==> config.mk <==
export PLATFORM = asap7
export DESIGN_NAME = count_monitor
export DESIGN_NICKNAME = d
export VERILOG_FILES = /design/src/rtl/count_mon_pkg.sv /design/src/rtl/mon_event_fifo.sv /design/src/rtl/count_monitor.sv
export SDC_FILE = /design/constraint.sdc
export NUM_CORES = 1
export LEC_CHECK = 0
export ABC_AREA = 1
export ABC_CLOCK_PERIOD_IN_PS = 280
export BUFFER_PORTS_ARGS = -buffer_cell BUFx2_ASAP7_75t_R
export CORE_ASPECT_RATIO = 0.8
export CORE_MARGIN = 1
export CORE_UTILIZATION = 55
export CORNER = BC
export DETAILED_ROUTE_END_ITERATION = 8
export GPL_ROUTABILITY_DRIVEN = 0
export PLACE_DENSITY_LB_ADDON = 0.12
export SLEW_MARGIN = 0
export SYNTH_ARGS = -nofsm -noshare
export SYNTH_HDL_FRONTEND = slang
export SYNTH_SLANG_ARGS = --single-unit
==> constraint.sdc <==
# times in ps, capacitances in fF
create_clock -name clk -period 280 [get_ports clk]
set_input_delay 70 -clock clk [delete_from_list [all_inputs] [get_ports clk]]
set_output_delay 70 -clock clk [all_outputs]
set_load 1 [all_outputs]
==> src/rtl/count_mon_pkg.sv <==
// Shared types and widths for the counter monitor: event codes, FSM states
// and the event payload carried through the event FIFO.
package count_mon_pkg;

  localparam int unsigned CNT_W   = 4;
  localparam int unsigned EVT_W   = 2;
  localparam int unsigned STATE_W = 2;

  typedef enum logic [EVT_W-1:0] {
    EV_WRAP    = 2'd0,
    EV_SAT     = 2'd1,
    EV_RESTART = 2'd2,
    EV_ERROR   = 2'd3
  } event_e;

  typedef enum logic [STATE_W-1:0] {
    ST_INIT  = 2'd0,
    ST_TRACK = 2'd1,
    ST_SAT   = 2'd2
  } state_e;

  typedef struct packed {
    event_e           code;
    logic [CNT_W-1:0] cnt;
  } event_t;

endpackage

==> src/rtl/mon_event_fifo.sv <==
// Small synchronous FIFO of classified events. The head entry is presented
// directly from storage; a push into a full FIFO is accepted only if a pop
// frees a slot in the same cycle, otherwise it is dropped.
module mon_event_fifo
  import count_mon_pkg::*;
#(
  parameter int unsigned FIFO_DEPTH = 4
) (
  input  logic   clk,
  input  logic   reset,
  input  logic   push,
  input  event_t push_data,
  input  logic   pop,
  output logic   valid,
  output event_t head,
  output logic   dropped_c
);

  localparam int unsigned PTR_W  = $clog2(FIFO_DEPTH);
  localparam int unsigned FCNT_W = PTR_W + 1;

  event_t            mem [FIFO_DEPTH];
  logic [PTR_W-1:0]  rd_ptr;
  logic [PTR_W-1:0]  wr_ptr;
  logic [FCNT_W-1:0] count;
  logic              full;
  logic              do_pop;
  logic              do_push;

  assign full      = (count == FCNT_W'(FIFO_DEPTH));
  assign do_pop    = pop && (count != '0);
  assign do_push   = push && (!full || do_pop);
  assign dropped_c = push && !do_push;

  assign valid = (count != '0);
  assign head  = mem[rd_ptr];

  // Storage is cleared on reset so the head reads as zero until first push.
  always_ff @(posedge clk or posedge reset) begin
    if (reset) begin
      for (int i = 0; i < int'(FIFO_DEPTH); i++) begin
        mem[i] <= '0;
      end
      rd_ptr <= '0;
      wr_ptr <= '0;
      count  <= '0;
    end else begin
      if (do_push) begin
        mem[wr_ptr] <= push_data;
        wr_ptr      <= wr_ptr + PTR_W'(1);
      end
      if (do_pop) begin
        rd_ptr <= rd_ptr + PTR_W'(1);
      end
      case ({do_push, do_pop})
        2'b10:   count <= count + FCNT_W'(1);
        2'b01:   count <= count - FCNT_W'(1);
        default: count <= count;
      endcase
    end
  end

endmodule

==> src/rtl/count_monitor.sv <==
// Watches an upstream 4-bit counter, classifies every sampled transition and
// queues WRAP/SAT/RESTART/ERROR events, with a wrap tally and sticky flags.
module count_monitor
  import count_mon_pkg::*;
#(
  parameter int unsigned SAT_VALUE  = 11,
  parameter int unsigned FIFO_DEPTH = 4,
  parameter int unsigned WRAP_W     = 8
) (
  input  logic              clk,
  input  logic              reset,
  input  logic [CNT_W-1:0]  cnt_in,
  input  logic              sat_en_in,
  input  logic              event_ready,
  output logic              event_valid,
  output logic [EVT_W-1:0]  event_code,
  output logic [CNT_W-1:0]  event_cnt,
  output logic [WRAP_W-1:0] wrap_count,
  output logic              sat_flag,
  output logic              error_flag,
  output logic              overflow_flag
);

  localparam logic [CNT_W-1:0] SAT_CNT = CNT_W'(SAT_VALUE);
  localparam logic [CNT_W-1:0] CNT_MAX = '1;

  state_e           state_q;
  state_e           state_d;
  logic [CNT_W-1:0] prev_q;
  logic             sat_hit_c;
  logic             push_c;
  event_e           code_c;
  logic             is_wrap_c;
  logic             is_err_c;
  event_t           push_data_c;
  event_t           head;
  logic             dropped_c;

  always_ff @(posedge clk or posedge reset) begin
    if (reset) begin
      state_q <= ST_INIT;
    end else begin
      state_q <= state_d;
    end
  end

  // Transition classifier; priority order matters where rules overlap.
  always_comb begin
    state_d   = state_q;
    push_c    = 1'b0;
    code_c    = EV_WRAP;
    is_wrap_c = 1'b0;
    is_err_c  = 1'b0;
    sat_hit_c = sat_en_in && (prev_q == SAT_CNT);
    case (state_q)
      ST_INIT: begin
        state_d = ST_TRACK;
      end
      ST_TRACK, ST_SAT: begin
        if (state_q == ST_SAT && cnt_in != prev_q) begin
          state_d = ST_TRACK;
        end
        if (cnt_in == '0 && (prev_q == CNT_MAX || sat_hit_c)) begin
          push_c    = 1'b1;
          code_c    = EV_WRAP;
          is_wrap_c = 1'b1;
        end else if (sat_hit_c && cnt_in == SAT_CNT && state_q == ST_TRACK) begin
          push_c  = 1'b1;
          code_c  = EV_SAT;
          state_d = ST_SAT;
        end else if (cnt_in == prev_q) begin
          push_c = 1'b0;
        end else if (cnt_in == prev_q + CNT_W'(1) && !sat_hit_c) begin
          push_c = 1'b0;
        end else if (cnt_in == '0) begin
          push_c = 1'b1;
          code_c = EV_RESTART;
        end else begin
          push_c   = 1'b1;
          code_c   = EV_ERROR;
          is_err_c = 1'b1;
        end
      end
      default: begin
        state_d = ST_INIT;
      end
    endcase
  end

  assign push_data_c.code = code_c;
  assign push_data_c.cnt  = cnt_in;

  // Tally and sticky status; wrap_count counts even when the event is dropped.
  always_ff @(posedge clk or posedge reset) begin
    if (reset) begin
      prev_q        <= '0;
      wrap_count    <= '0;
      sat_flag      <= 1'b0;
      error_flag    <= 1'b0;
      overflow_flag <= 1'b0;
    end else begin
      prev_q   <= cnt_in;
      sat_flag <= (state_d == ST_SAT);
      if (is_wrap_c && wrap_count != '1) begin
        wrap_count <= wrap_count + WRAP_W'(1);
      end
      if (is_err_c) begin
        error_flag <= 1'b1;
      end
      if (dropped_c) begin
        overflow_flag <= 1'b1;
      end
    end
  end

  mon_event_fifo #(
    .FIFO_DEPTH(FIFO_DEPTH)
  ) u_fifo (
    .clk      (clk),
    .reset    (reset),
    .push     (push_c),
    .push_data(push_data_c),
    .pop      (event_valid && event_ready),
    .valid    (event_valid),
    .head     (head),
    .dropped_c(dropped_c)
  );

  assign event_code = head.code;
  assign event_cnt  = head.cnt;

endmodule

==> flow_summary_export.csv, run 1 <==
group,metric,value,unit
place,post-dp-hpwl,508,um
finish,fin_util,0.664,
global_route,grt.total_usage,0.0766,
timing,fin_crit,266,ps
synth,synth-main-ff-cell,"DFFASRHQNx1",
pwr,p_leak,0.0233,uW
synth,synth_xor_area_frac,0.0774,
finish,final_area,45.7,um^2
timing,fin_setup_tns,0,ps
finish,mostFrequentLayoutCells,"47 x DFFASRHQNx1, 47 x TIEHIx1, 38 x INVx1",
finish,drive_above_1_share,0.278,
floorplanning,fp.coreArea,68.9,um^2
timing,max_freq,3760,MHz
finish,layout-area-overhead-vs-synth,14.5,%
route,drc,0,
synth,async_flop_share,1.00,
global_route,grt_max_degree,48,
global_route,grt.overflow.total,0,
place,place_area,44.7,um^2
route,wl_per_cell,1.62,um
timing,slew_viol_final,0,
floorplanning,design.die.area,111,um^2
status,status,"completed",
worst_setup_path,critPathLaunchType,"register",
floorplanning,die_w,11.5,um
global_route,grt_pass1_vias,2223,
worst_setup_path,end_kind,"output port",
clock_tree,clkSinkCount,47,
clock_tree,ctsResizeCount,0,
global_route,grt_pass1_wl,1.08,mm
pwr,powerDensity,27100,nW/um^2
floorplanning,io_pins,26,
synth,ys_seq_elements,47,
clock_tree,cts_tree,"built",
clock_tree,worstSkewPairLatency,42,ps
floorplanning,rows,27,
timing,period_share,0.950,
timing,maxSlewHeadroom,0.649,
floorplanning,floorplan.initialDensity,0.579,
synth,synthSimpleGateAreaFrac,0.204,
timing,finalHoldViolations,0,
synth,synth_compound_area_frac,0.198,
synth,yosysUniqueCellTypes,29,
clock_tree,cts_inserted_buffers,5,
route,drt_iter0_drc,64,
synth,synthAdderAreaFrac,0,
timing,clock_skew,4.72,ps
clock_tree,clk_pin_slew_worst_paths,32,ps
clock_tree,clk_path_buf_depth,2,
floorplanning,fp.dieH,9.62,um
route,viasPerCell,6.14,
place,port_buffers,25,
synth,syn_inst,277,
run,max_cap_viol_count,0,
route,ant_nets,0,
route,firstDrtPassIters,3,
hold_path,hold_path.class,"input port to register",
pwr,vdd.ir_drop.worst,7.80,mV
synth,avgSynthCellArea,0.144,um^2
finish,diodes,0,
synth,synth_comb_area_leader,"simple AND/OR/NAND/NOR gates",
route,drt-total-wl,660,um
worst_setup_path,worst_ep_required_time,210,ps
synth,synth-seq-area-share,0.446,
timing,worst_pin_slew,112,ps
clock_tree,cts_max_level,2,
clock_tree,root_buffer,"BUFx2",
worst_setup_path,arrival,196,ps
finish,fin_nets,360,
timing,rsz0062_at_grt,"no",
synth,yosys_warnings,1,
timing,setup_viol,0,
timing,hold_ws,31.9,ps
route,vias,2501,
worst_setup_path,path_class,"register to output port",
synth,synth_area,39.9,um^2
worst_setup_path,cp_max_fo,8,
-- cells in the mapped netlist, types with 2 or more instances --
cell type | count | area (um^2)
DFFASRHQNx1 | 47 | 17.8
INVx1 | 38 | 1.66
NAND2x1 | 37 | 3.24
AO21x1 | 34 | 2.97
OAI21x1 | 20 | 2.33
OA21x2 | 16 | 1.63
XOR2x2 | 12 | 1.92
NOR2x1 | 11 | 0.962
AND2x2 | 8 | 0.700
NAND2x2 | 8 | 1.17
AOI21x1 | 7 | 0.816
AND3x1 | 5 | 0.437
BUFx6f | 5 | 0.729
XNOR2x2 | 4 | 0.642
BUFx2 | 3 | 0.219
INVx2 | 3 | 0.175
NAND3x1 | 3 | 0.481
NOR2x2 | 3 | 0.437
INVx3 | 2 | 0.146
XOR2x1 | 2 | 0.350
-- report_power, final --
| part | switching, uW | internal (uW) | total, uW |
|---|---|---|---|
| clock network | 83.6 | 66.9 | 151 |
| logic | 325 | 314 | 639 |
| registers | 80.8 | 371 | 452 |
-- metrics by stage --
step	total power (uW)	setup slack, ps	std cells
2_1_floorplan	1020	14.6	323
3_3_place_gp	1090	10.7	397
3_5_place_dp	1090	9.85	397
4_1_cts	1240	4.79	405
5_1_grt	1280	7.16	407
6_report	1240	14.1	407
-- final cells by class --
class                   count  area [um^2]
clock buffers               7        0.773
clock inverters             1       0.0729
fillers                   375         23.2
inverters                  43         1.98
multi-input cells         178         19.1
flip-flops and latches     47         17.8
well taps                  54         1.57
tie cells                  47         2.06
repair buffers             30         2.32
-- final timing paths --
| path | cells past startpoint | startpoint | slack, ps | to |
|---|---|---|---|---|
| worst max register to register | 10 | prev_q[1] | 37 | u_fifo.mem[17] |
| max in group asynchronous | 3 | reset | 196 | u_fifo.rd_ptr[0] |
| worst min register to register | 1 | error_flag | 38 | error_flag |
| worst min-delay path | 1 | cnt_in[1] | 32 | prev_q[1] |
| min in group asynchronous | 3 | reset | 52 | u_fifo.mem[13] |
| worst max-delay path | 5 | u_fifo.rd_ptr[0] | 14 | event_cnt[2] |
-- worst max-delay path: stages, from the launching register on --
cell and delay [ps]:
DFFASRHQNx1 58, INVx1 31, AO21x1 22, AO21x1 17
NAND2x1 10, BUFx2 14
-- cells by family after synthesis --
| kind of cell | Yosys count |
|---|---|
| flip-flops | 47 |
| XOR/XNOR | 19 |
| AO/OA/AOI/OAI | 78 |
| AND/OR/NAND/NOR | 81 |
| other | 1 |
| buffers and inverters | 51 |
-- registers in the layout (all words and copies together), names as in the netlist --
name and flops:
sat_flag 1, u_fifo.rd_ptr 2, u_fifo.count 3, overflow_flag 1, state_q 1, error_flag 1
u_fifo.mem 24, prev_q 4, wrap_count 8, u_fifo.wr_ptr 2
-- routing by layer --
metal | wire [um] | global-route usage
M7 | 0 | 0
M6 | 0 | 0
M5 | 10 | 0.0141
M4 | 56 | 0.0215
M3 | 311 | 0.146
M2 | 281 | 0.192
-- timing repair --
action | in CTS | in global routing
endpoints found under the setup margin | 0 | 5
setup buffers | 0 | 2
hold buffers | 0 | 0
No activity file was read; power rests on OpenSTA's default activity.
==> inputs of run 2 (changes only) <==
- ABC_CLOCK_PERIOD_IN_PS: 280 -> 320
- SLEW_MARGIN: 0 -> 20
- clock period: 280 -> 320 ps (I/O delays scaled with it)
==> flow_summary_export.csv, run 2 (synthesis gave the netlist of run 1 again) <==
group,metric,value,unit
route,drt-total-wl,651,um
clock_tree,hold_buffers,0,
run,max_cap_viol_count,0,
clock_tree,ctsResizeCount,0,
route,m4_length,55,um
global_route,grt_pass1_wl,1.13,mm
floorplanning,io_pins,26,
clock_tree,root_buffer,"BUFx2",
worst_setup_path,arrival,202,ps
global_route,grt.overflow.total,0,
timing,max_freq,3550,MHz
worst_setup_path,crit_buf_inv,2,
timing,slew_viol_final,0,
clock_tree,worstSkewPairLatency,42,ps
finish,drive_above_1_share,0.276,
worst_setup_path,critPathLaunchType,"register",
finish,final_area,45.4,um^2
timing,clock_skew,4.93,ps
finish,fin_util,0.660,
route,viasPerCell,6.23,
worst_setup_path,r2r_cells,11,
timing,finalHoldViolations,0,
worst_setup_path,worst_ep_required_time,240,ps
route,wl_per_cell,1.60,um
floorplanning,die_w,11.5,um
timing,rsz0062_at_grt,"no",
clock_tree,clkSinkCount,47,
pwr,p_leak,0.0231,uW
finish,layout-area-overhead-vs-synth,13.8,%
finish,largest-register,"u_fifo.mem",
route,drt_iter0_drc,28,
hold_path,min_path_cells,1,
status,status,"completed",
hold_path,hold_path.class,"register to register",
finish,fin_nets,359,
route,highest_layer,"M5",
route,firstDrtPassIters,3,
finish,largestRegisters,"u_fifo.mem: 24 flops, wrap_count: 8 flops, prev_q: 4 flops",
finish,largest_reg_flops,24,
timing,setup_viol,0,
pwr,powerDensity,23100,nW/um^2
global_route,grt_max_degree,28,
place,port_buffers,25,
floorplanning,design.die.area,111,um^2
place,place_area,44.8,um^2
clock_tree,cts_inserted_buffers,5,
route,wl_m2,270,um
worst_setup_path,crit_chain,"INVx1 > AO21x1 > AO21x1 > NAND2x1 > BUFx2",
timing,worst_pin_slew,137,ps
global_route,grt.total_usage,0.0793,
timing,maxSlewHeadroom,0.573,
clock_tree,clk_pin_slew_worst_paths,31,ps
worst_setup_path,critPathMostFrequentCell,"AO21x1",
worst_setup_path,path_class,"register to output port",
route,dr_wl_m3,311,um
route,ant_nets,0,
timing,fin_crit,282,ps
floorplanning,fp.coreArea,68.9,um^2
pwr,vdd.ir_drop.worst,6.60,mV
worst_setup_path,cp_max_fo,8,
worst_setup_path,cp.depth,5,
worst_setup_path,slowest_delay,61,ps
timing,fin_setup_tns,0,ps
floorplanning,rows,27,
floorplanning,fp.dieH,9.62,um
global_route,grt_pass1_vias,2421,
finish,mostFrequentLayoutCells,"47 x DFFASRHQNx1, 47 x TIEHIx1, 38 x INVx1",
finish,diodes,0,
clock_tree,cts_tree,"built",
place,post-dp-hpwl,502,um
clock_tree,clk_path_buf_depth,2,
clock_tree,cts_max_level,2,
worst_setup_path,crit_family,"flip-flops",
timing,period_share,0.880,
finish,fillers,408,
clock_tree,post-cts-setup-buffers,0,
route,vias,2528,
route,drc,0,
worst_setup_path,cp_slowest_cell,"DFFASRHQNx1",
floorplanning,floorplan.initialDensity,0.579,
worst_setup_path,end_kind,"output port",
[run 2: worst paths after layout]
check,startpoint,to,slack (ps)
worst max-delay path,u_fifo.rd_ptr[0],event_cnt[2],38
worst min-delay path,error_flag,error_flag,38
worst max register to register,prev_q[1],u_fifo.mem[8],67
worst min register to register,error_flag,error_flag,38
max in group asynchronous,reset,wrap_count[1],186
min in group asynchronous,reset,wrap_count[3],64
[run 2: layout make-up]
type                    instances  area (um^2)  share of cell area
clock inverters                 3        0.233             0.00513
multi-input cells             178         19.1               0.421
tie cells                      47         2.06              0.0452
flip-flops and latches         47         17.8               0.392
well taps                      54         1.57              0.0346
inverters                      43         1.98              0.0436
clock buffers                   5        0.365             0.00802
repair buffers                 29         2.29              0.0504
[run 2: layer usage]
layer | vias to the layer above | global-route usage
M1 | 966 | -
M2 | 1412 | 0.198
M3 | 136 | 0.154
M4 | 14 | 0.0212
M5 | 0 | 0.0126
M6 | 0 | 0
M7 | - | 0
[run 2: metrics by stage]
step / setup WS [ps] / instances / hold WS (ps) / total power, uW
2_1_floorplan: 44.6 / 323 / 35.9 / 891
4_1_cts: 37.0 / 406 / 38.1 / 1060
3_5_place_dp: 35.2 / 398 / 38.0 / 958
6_report: 38.4 / 406 / 38.0 / 1050
5_1_grt: 28.3 / 406 / 37.9 / 1090
3_3_place_gp: 36.4 / 398 / 39.1 / 953
[run 2: power by group]
group / internal, uW / switching [uW]
clock network: 27.3 / 75.4
logic: 271 / 284
registers: 325 / 69.7
total: 623 / 429
==> inputs of run 3 (changes only) <==
--- a/config.mk
+++ b/config.mk
@@ -8,3 +8,2 @@
 export ABC_AREA = 1
-export ABC_CLOCK_PERIOD_IN_PS = 320
 export BUFFER_PORTS_ARGS = -buffer_cell BUFx2_ASAP7_75t_R
==> constraint.sdc (replaced) <==
# times in ps, capacitances in fF
create_clock -name clk -period 320 [get_ports clk]
set_input_delay 32 -clock clk [delete_from_list [all_inputs] [get_ports clk]]
set_output_delay 32 -clock clk [all_outputs]
set_load 1 [all_outputs]
==> flow_summary_export.csv, run 3 (synthesis gave the netlist of run 1 again) <==
group,metric,value,unit
status,status,"completed",
clock_tree,cts_tree,"built",
pwr,sw_frac_of_total,0.412,
global_route,grt.total_usage,0.0778,
route,vias,2474,
run,max_cap_viol_count,0,
pwr,powerDensity,23200,nW/um^2
finish,fillers,372,
timing,hold_ws,2.18,ps
floorplanning,io_pins,26,
floorplanning,design.die.area,111,um^2
place,port_buffers,25,
worst_setup_path,cp_max_fo,11,
clock_tree,hold_buffers,4,
route,ant_nets,0,
timing,maxSlewHeadroom,0.567,
timing,rsz0062_at_grt,"no",
clock_tree,clk_pin_slew_worst_paths,35,ps
global_route,grt.overflow.total,0,
finish,largest-register,"u_fifo.mem",
pwr,p_clk_frac,0.105,
clock_tree,clkSinkCount,47,
floorplanning,fp.dieH,9.62,um
finish,layout-area-overhead-vs-synth,14.0,%
clock_tree,root_buffer,"BUFx2",
timing,slew_viol_final,0,
route,drc,0,
pwr,vdd.ir_drop.worst,5.92,mV
route,wl_per_cell,1.60,um
finish,diodes,0,
pwr,switching_power,435,uW
clock_tree,ctsResizeCount,0,
route,drt-total-wl,654,um
finish,drive_above_1_share,0.280,
finish,multi_input_area,19.1,um^2
pwr,p_leak,0.0230,uW
clock_tree,post-cts-setup-buffers,0,
clock_tree,clk_path_buf_depth,2,
clock_tree,cts_inserted_buffers,5,
floorplanning,die_w,11.5,um
global_route,grt_max_degree,26,
finish,largest_reg_flops,24,
worst_setup_path,critPathLaunchType,"register",
timing,clock_skew,4.69,ps
timing,finalHoldViolations,0,
global_route,grt_pass1_wl,1.11,mm
hold_path,hold_path.class,"input port to register",
pwr,p_comb_frac,0.520,
finish,mostFrequentLayoutCells,"47 x DFFASRHQNx1, 47 x TIEHIx1, 38 x INVx1",
worst_setup_path,path_class,"register to register",
timing,fin_setup_tns,0,ps
timing,worst_pin_slew,139,ps
floorplanning,rows,27,
floorplanning,floorplan.initialDensity,0.579,
finish,regArea,17.8,um^2
worst_setup_path,end_kind,"register",
worst_setup_path,worst_ep_required_time,351,ps
worst_setup_path,arrival,303,ps
clock_tree,worstSkewPairLatency,43,ps
timing,period_share,0.852,
timing,fin_crit,273,ps
hold_path,min_path_cells,2,
clock_tree,cts_max_level,2,
worst_setup_path,r2r_cells,10,
place,place_area,44.6,um^2
route,firstDrtPassIters,3,
finish,final_area,45.5,um^2
global_route,grt_pass1_vias,2335,
route,drt_iter0_drc,75,
pwr,seq_power_share,0.375,
pwr,finalPower,1060,uW
finish,largestRegisters,"u_fifo.mem: 24 flops, wrap_count: 8 flops, prev_q: 4 flops",
finish,fin_nets,361,
pwr,internal-power,621,uW
route,viasPerCell,6.06,
timing,setup_viol,0,
floorplanning,fp.coreArea,68.9,um^2
timing,max_freq,3670,MHz
place,post-dp-hpwl,495,um
==> run 3: worst paths after layout <==
| path | from | end | slack (ps) |
|---|---|---|---|
| min reg2reg | error_flag | error_flag | 38 |
| min | cnt_in[3] | prev_q[3] | 2 |
| max reg2reg | prev_q[1] | u_fifo.mem[11] | 47 |
| min in group asynchronous | reset | wrap_count[0] | 17 |
| max | prev_q[1] | u_fifo.mem[11] | 47 |
| max in group asynchronous | reset | u_fifo.count[0] | 224 |
==> run 3: area by class of cell <==
type,count,share of cell area
clock inverters,3,0.00641
tie cells,47,0.0452
repair buffers,31,0.0503
flip-flops and latches,47,0.392
inverters,43,0.0436
multi-input cells,178,0.420
well taps,54,0.0346
clock buffers,5,0.00801
==> run 3: power by group through the flow <==
stage                     sequential [uW]  clock, uW  combinational [uW]
after global placement                401          0                 546
after detailed placement              402          0                 550
after global routing                  401        118                 578
after CTS                             395        113                 552
after floorplan                       385          0                 506
final                                 396        111                 549
==> run 3: metal layers <==
metal | GRT usage | part of all wire | up-vias | routed length [um]
M6 | 0 | 0 | 0 | 0
M5 | 0.0208 | 0.028 | 0 | 18
M4 | 0.0204 | 0.078 | 19 | 51
M1 | - | - | 971 | -
M3 | 0.145 | 0.47 | 131 | 308
M2 | 0.194 | 0.42 | 1353 | 275
M7 | 0 | 0 | - | 0
==> run 3: metrics by stage <==
| stage | std cells | util | setup WS, ps |
|---|---|---|---|
| after floorplan | 323 | - | 77.2 |
| after global placement | 396 | 0.647 | 56.2 |
| after detailed placement | 396 | 0.647 | 56.9 |
| after CTS | 408 | 0.661 | 48.5 |
| after global routing | 408 | 0.661 | 33.5 |
| final | 408 | 0.661 | 47.4 |
==> run 3: worst max-delay path, stage by stage (launching register included) <==
cell,delay [ps]
DFFASRHQNx1,60
NOR2x2,21
NAND2x2,12
NOR2x2,12
AOI21x1,12
NAND2x1,11
OAI21x1,12
AOI21x1,46
NAND2x2,32
NAND2x1,15
OA21x2,17
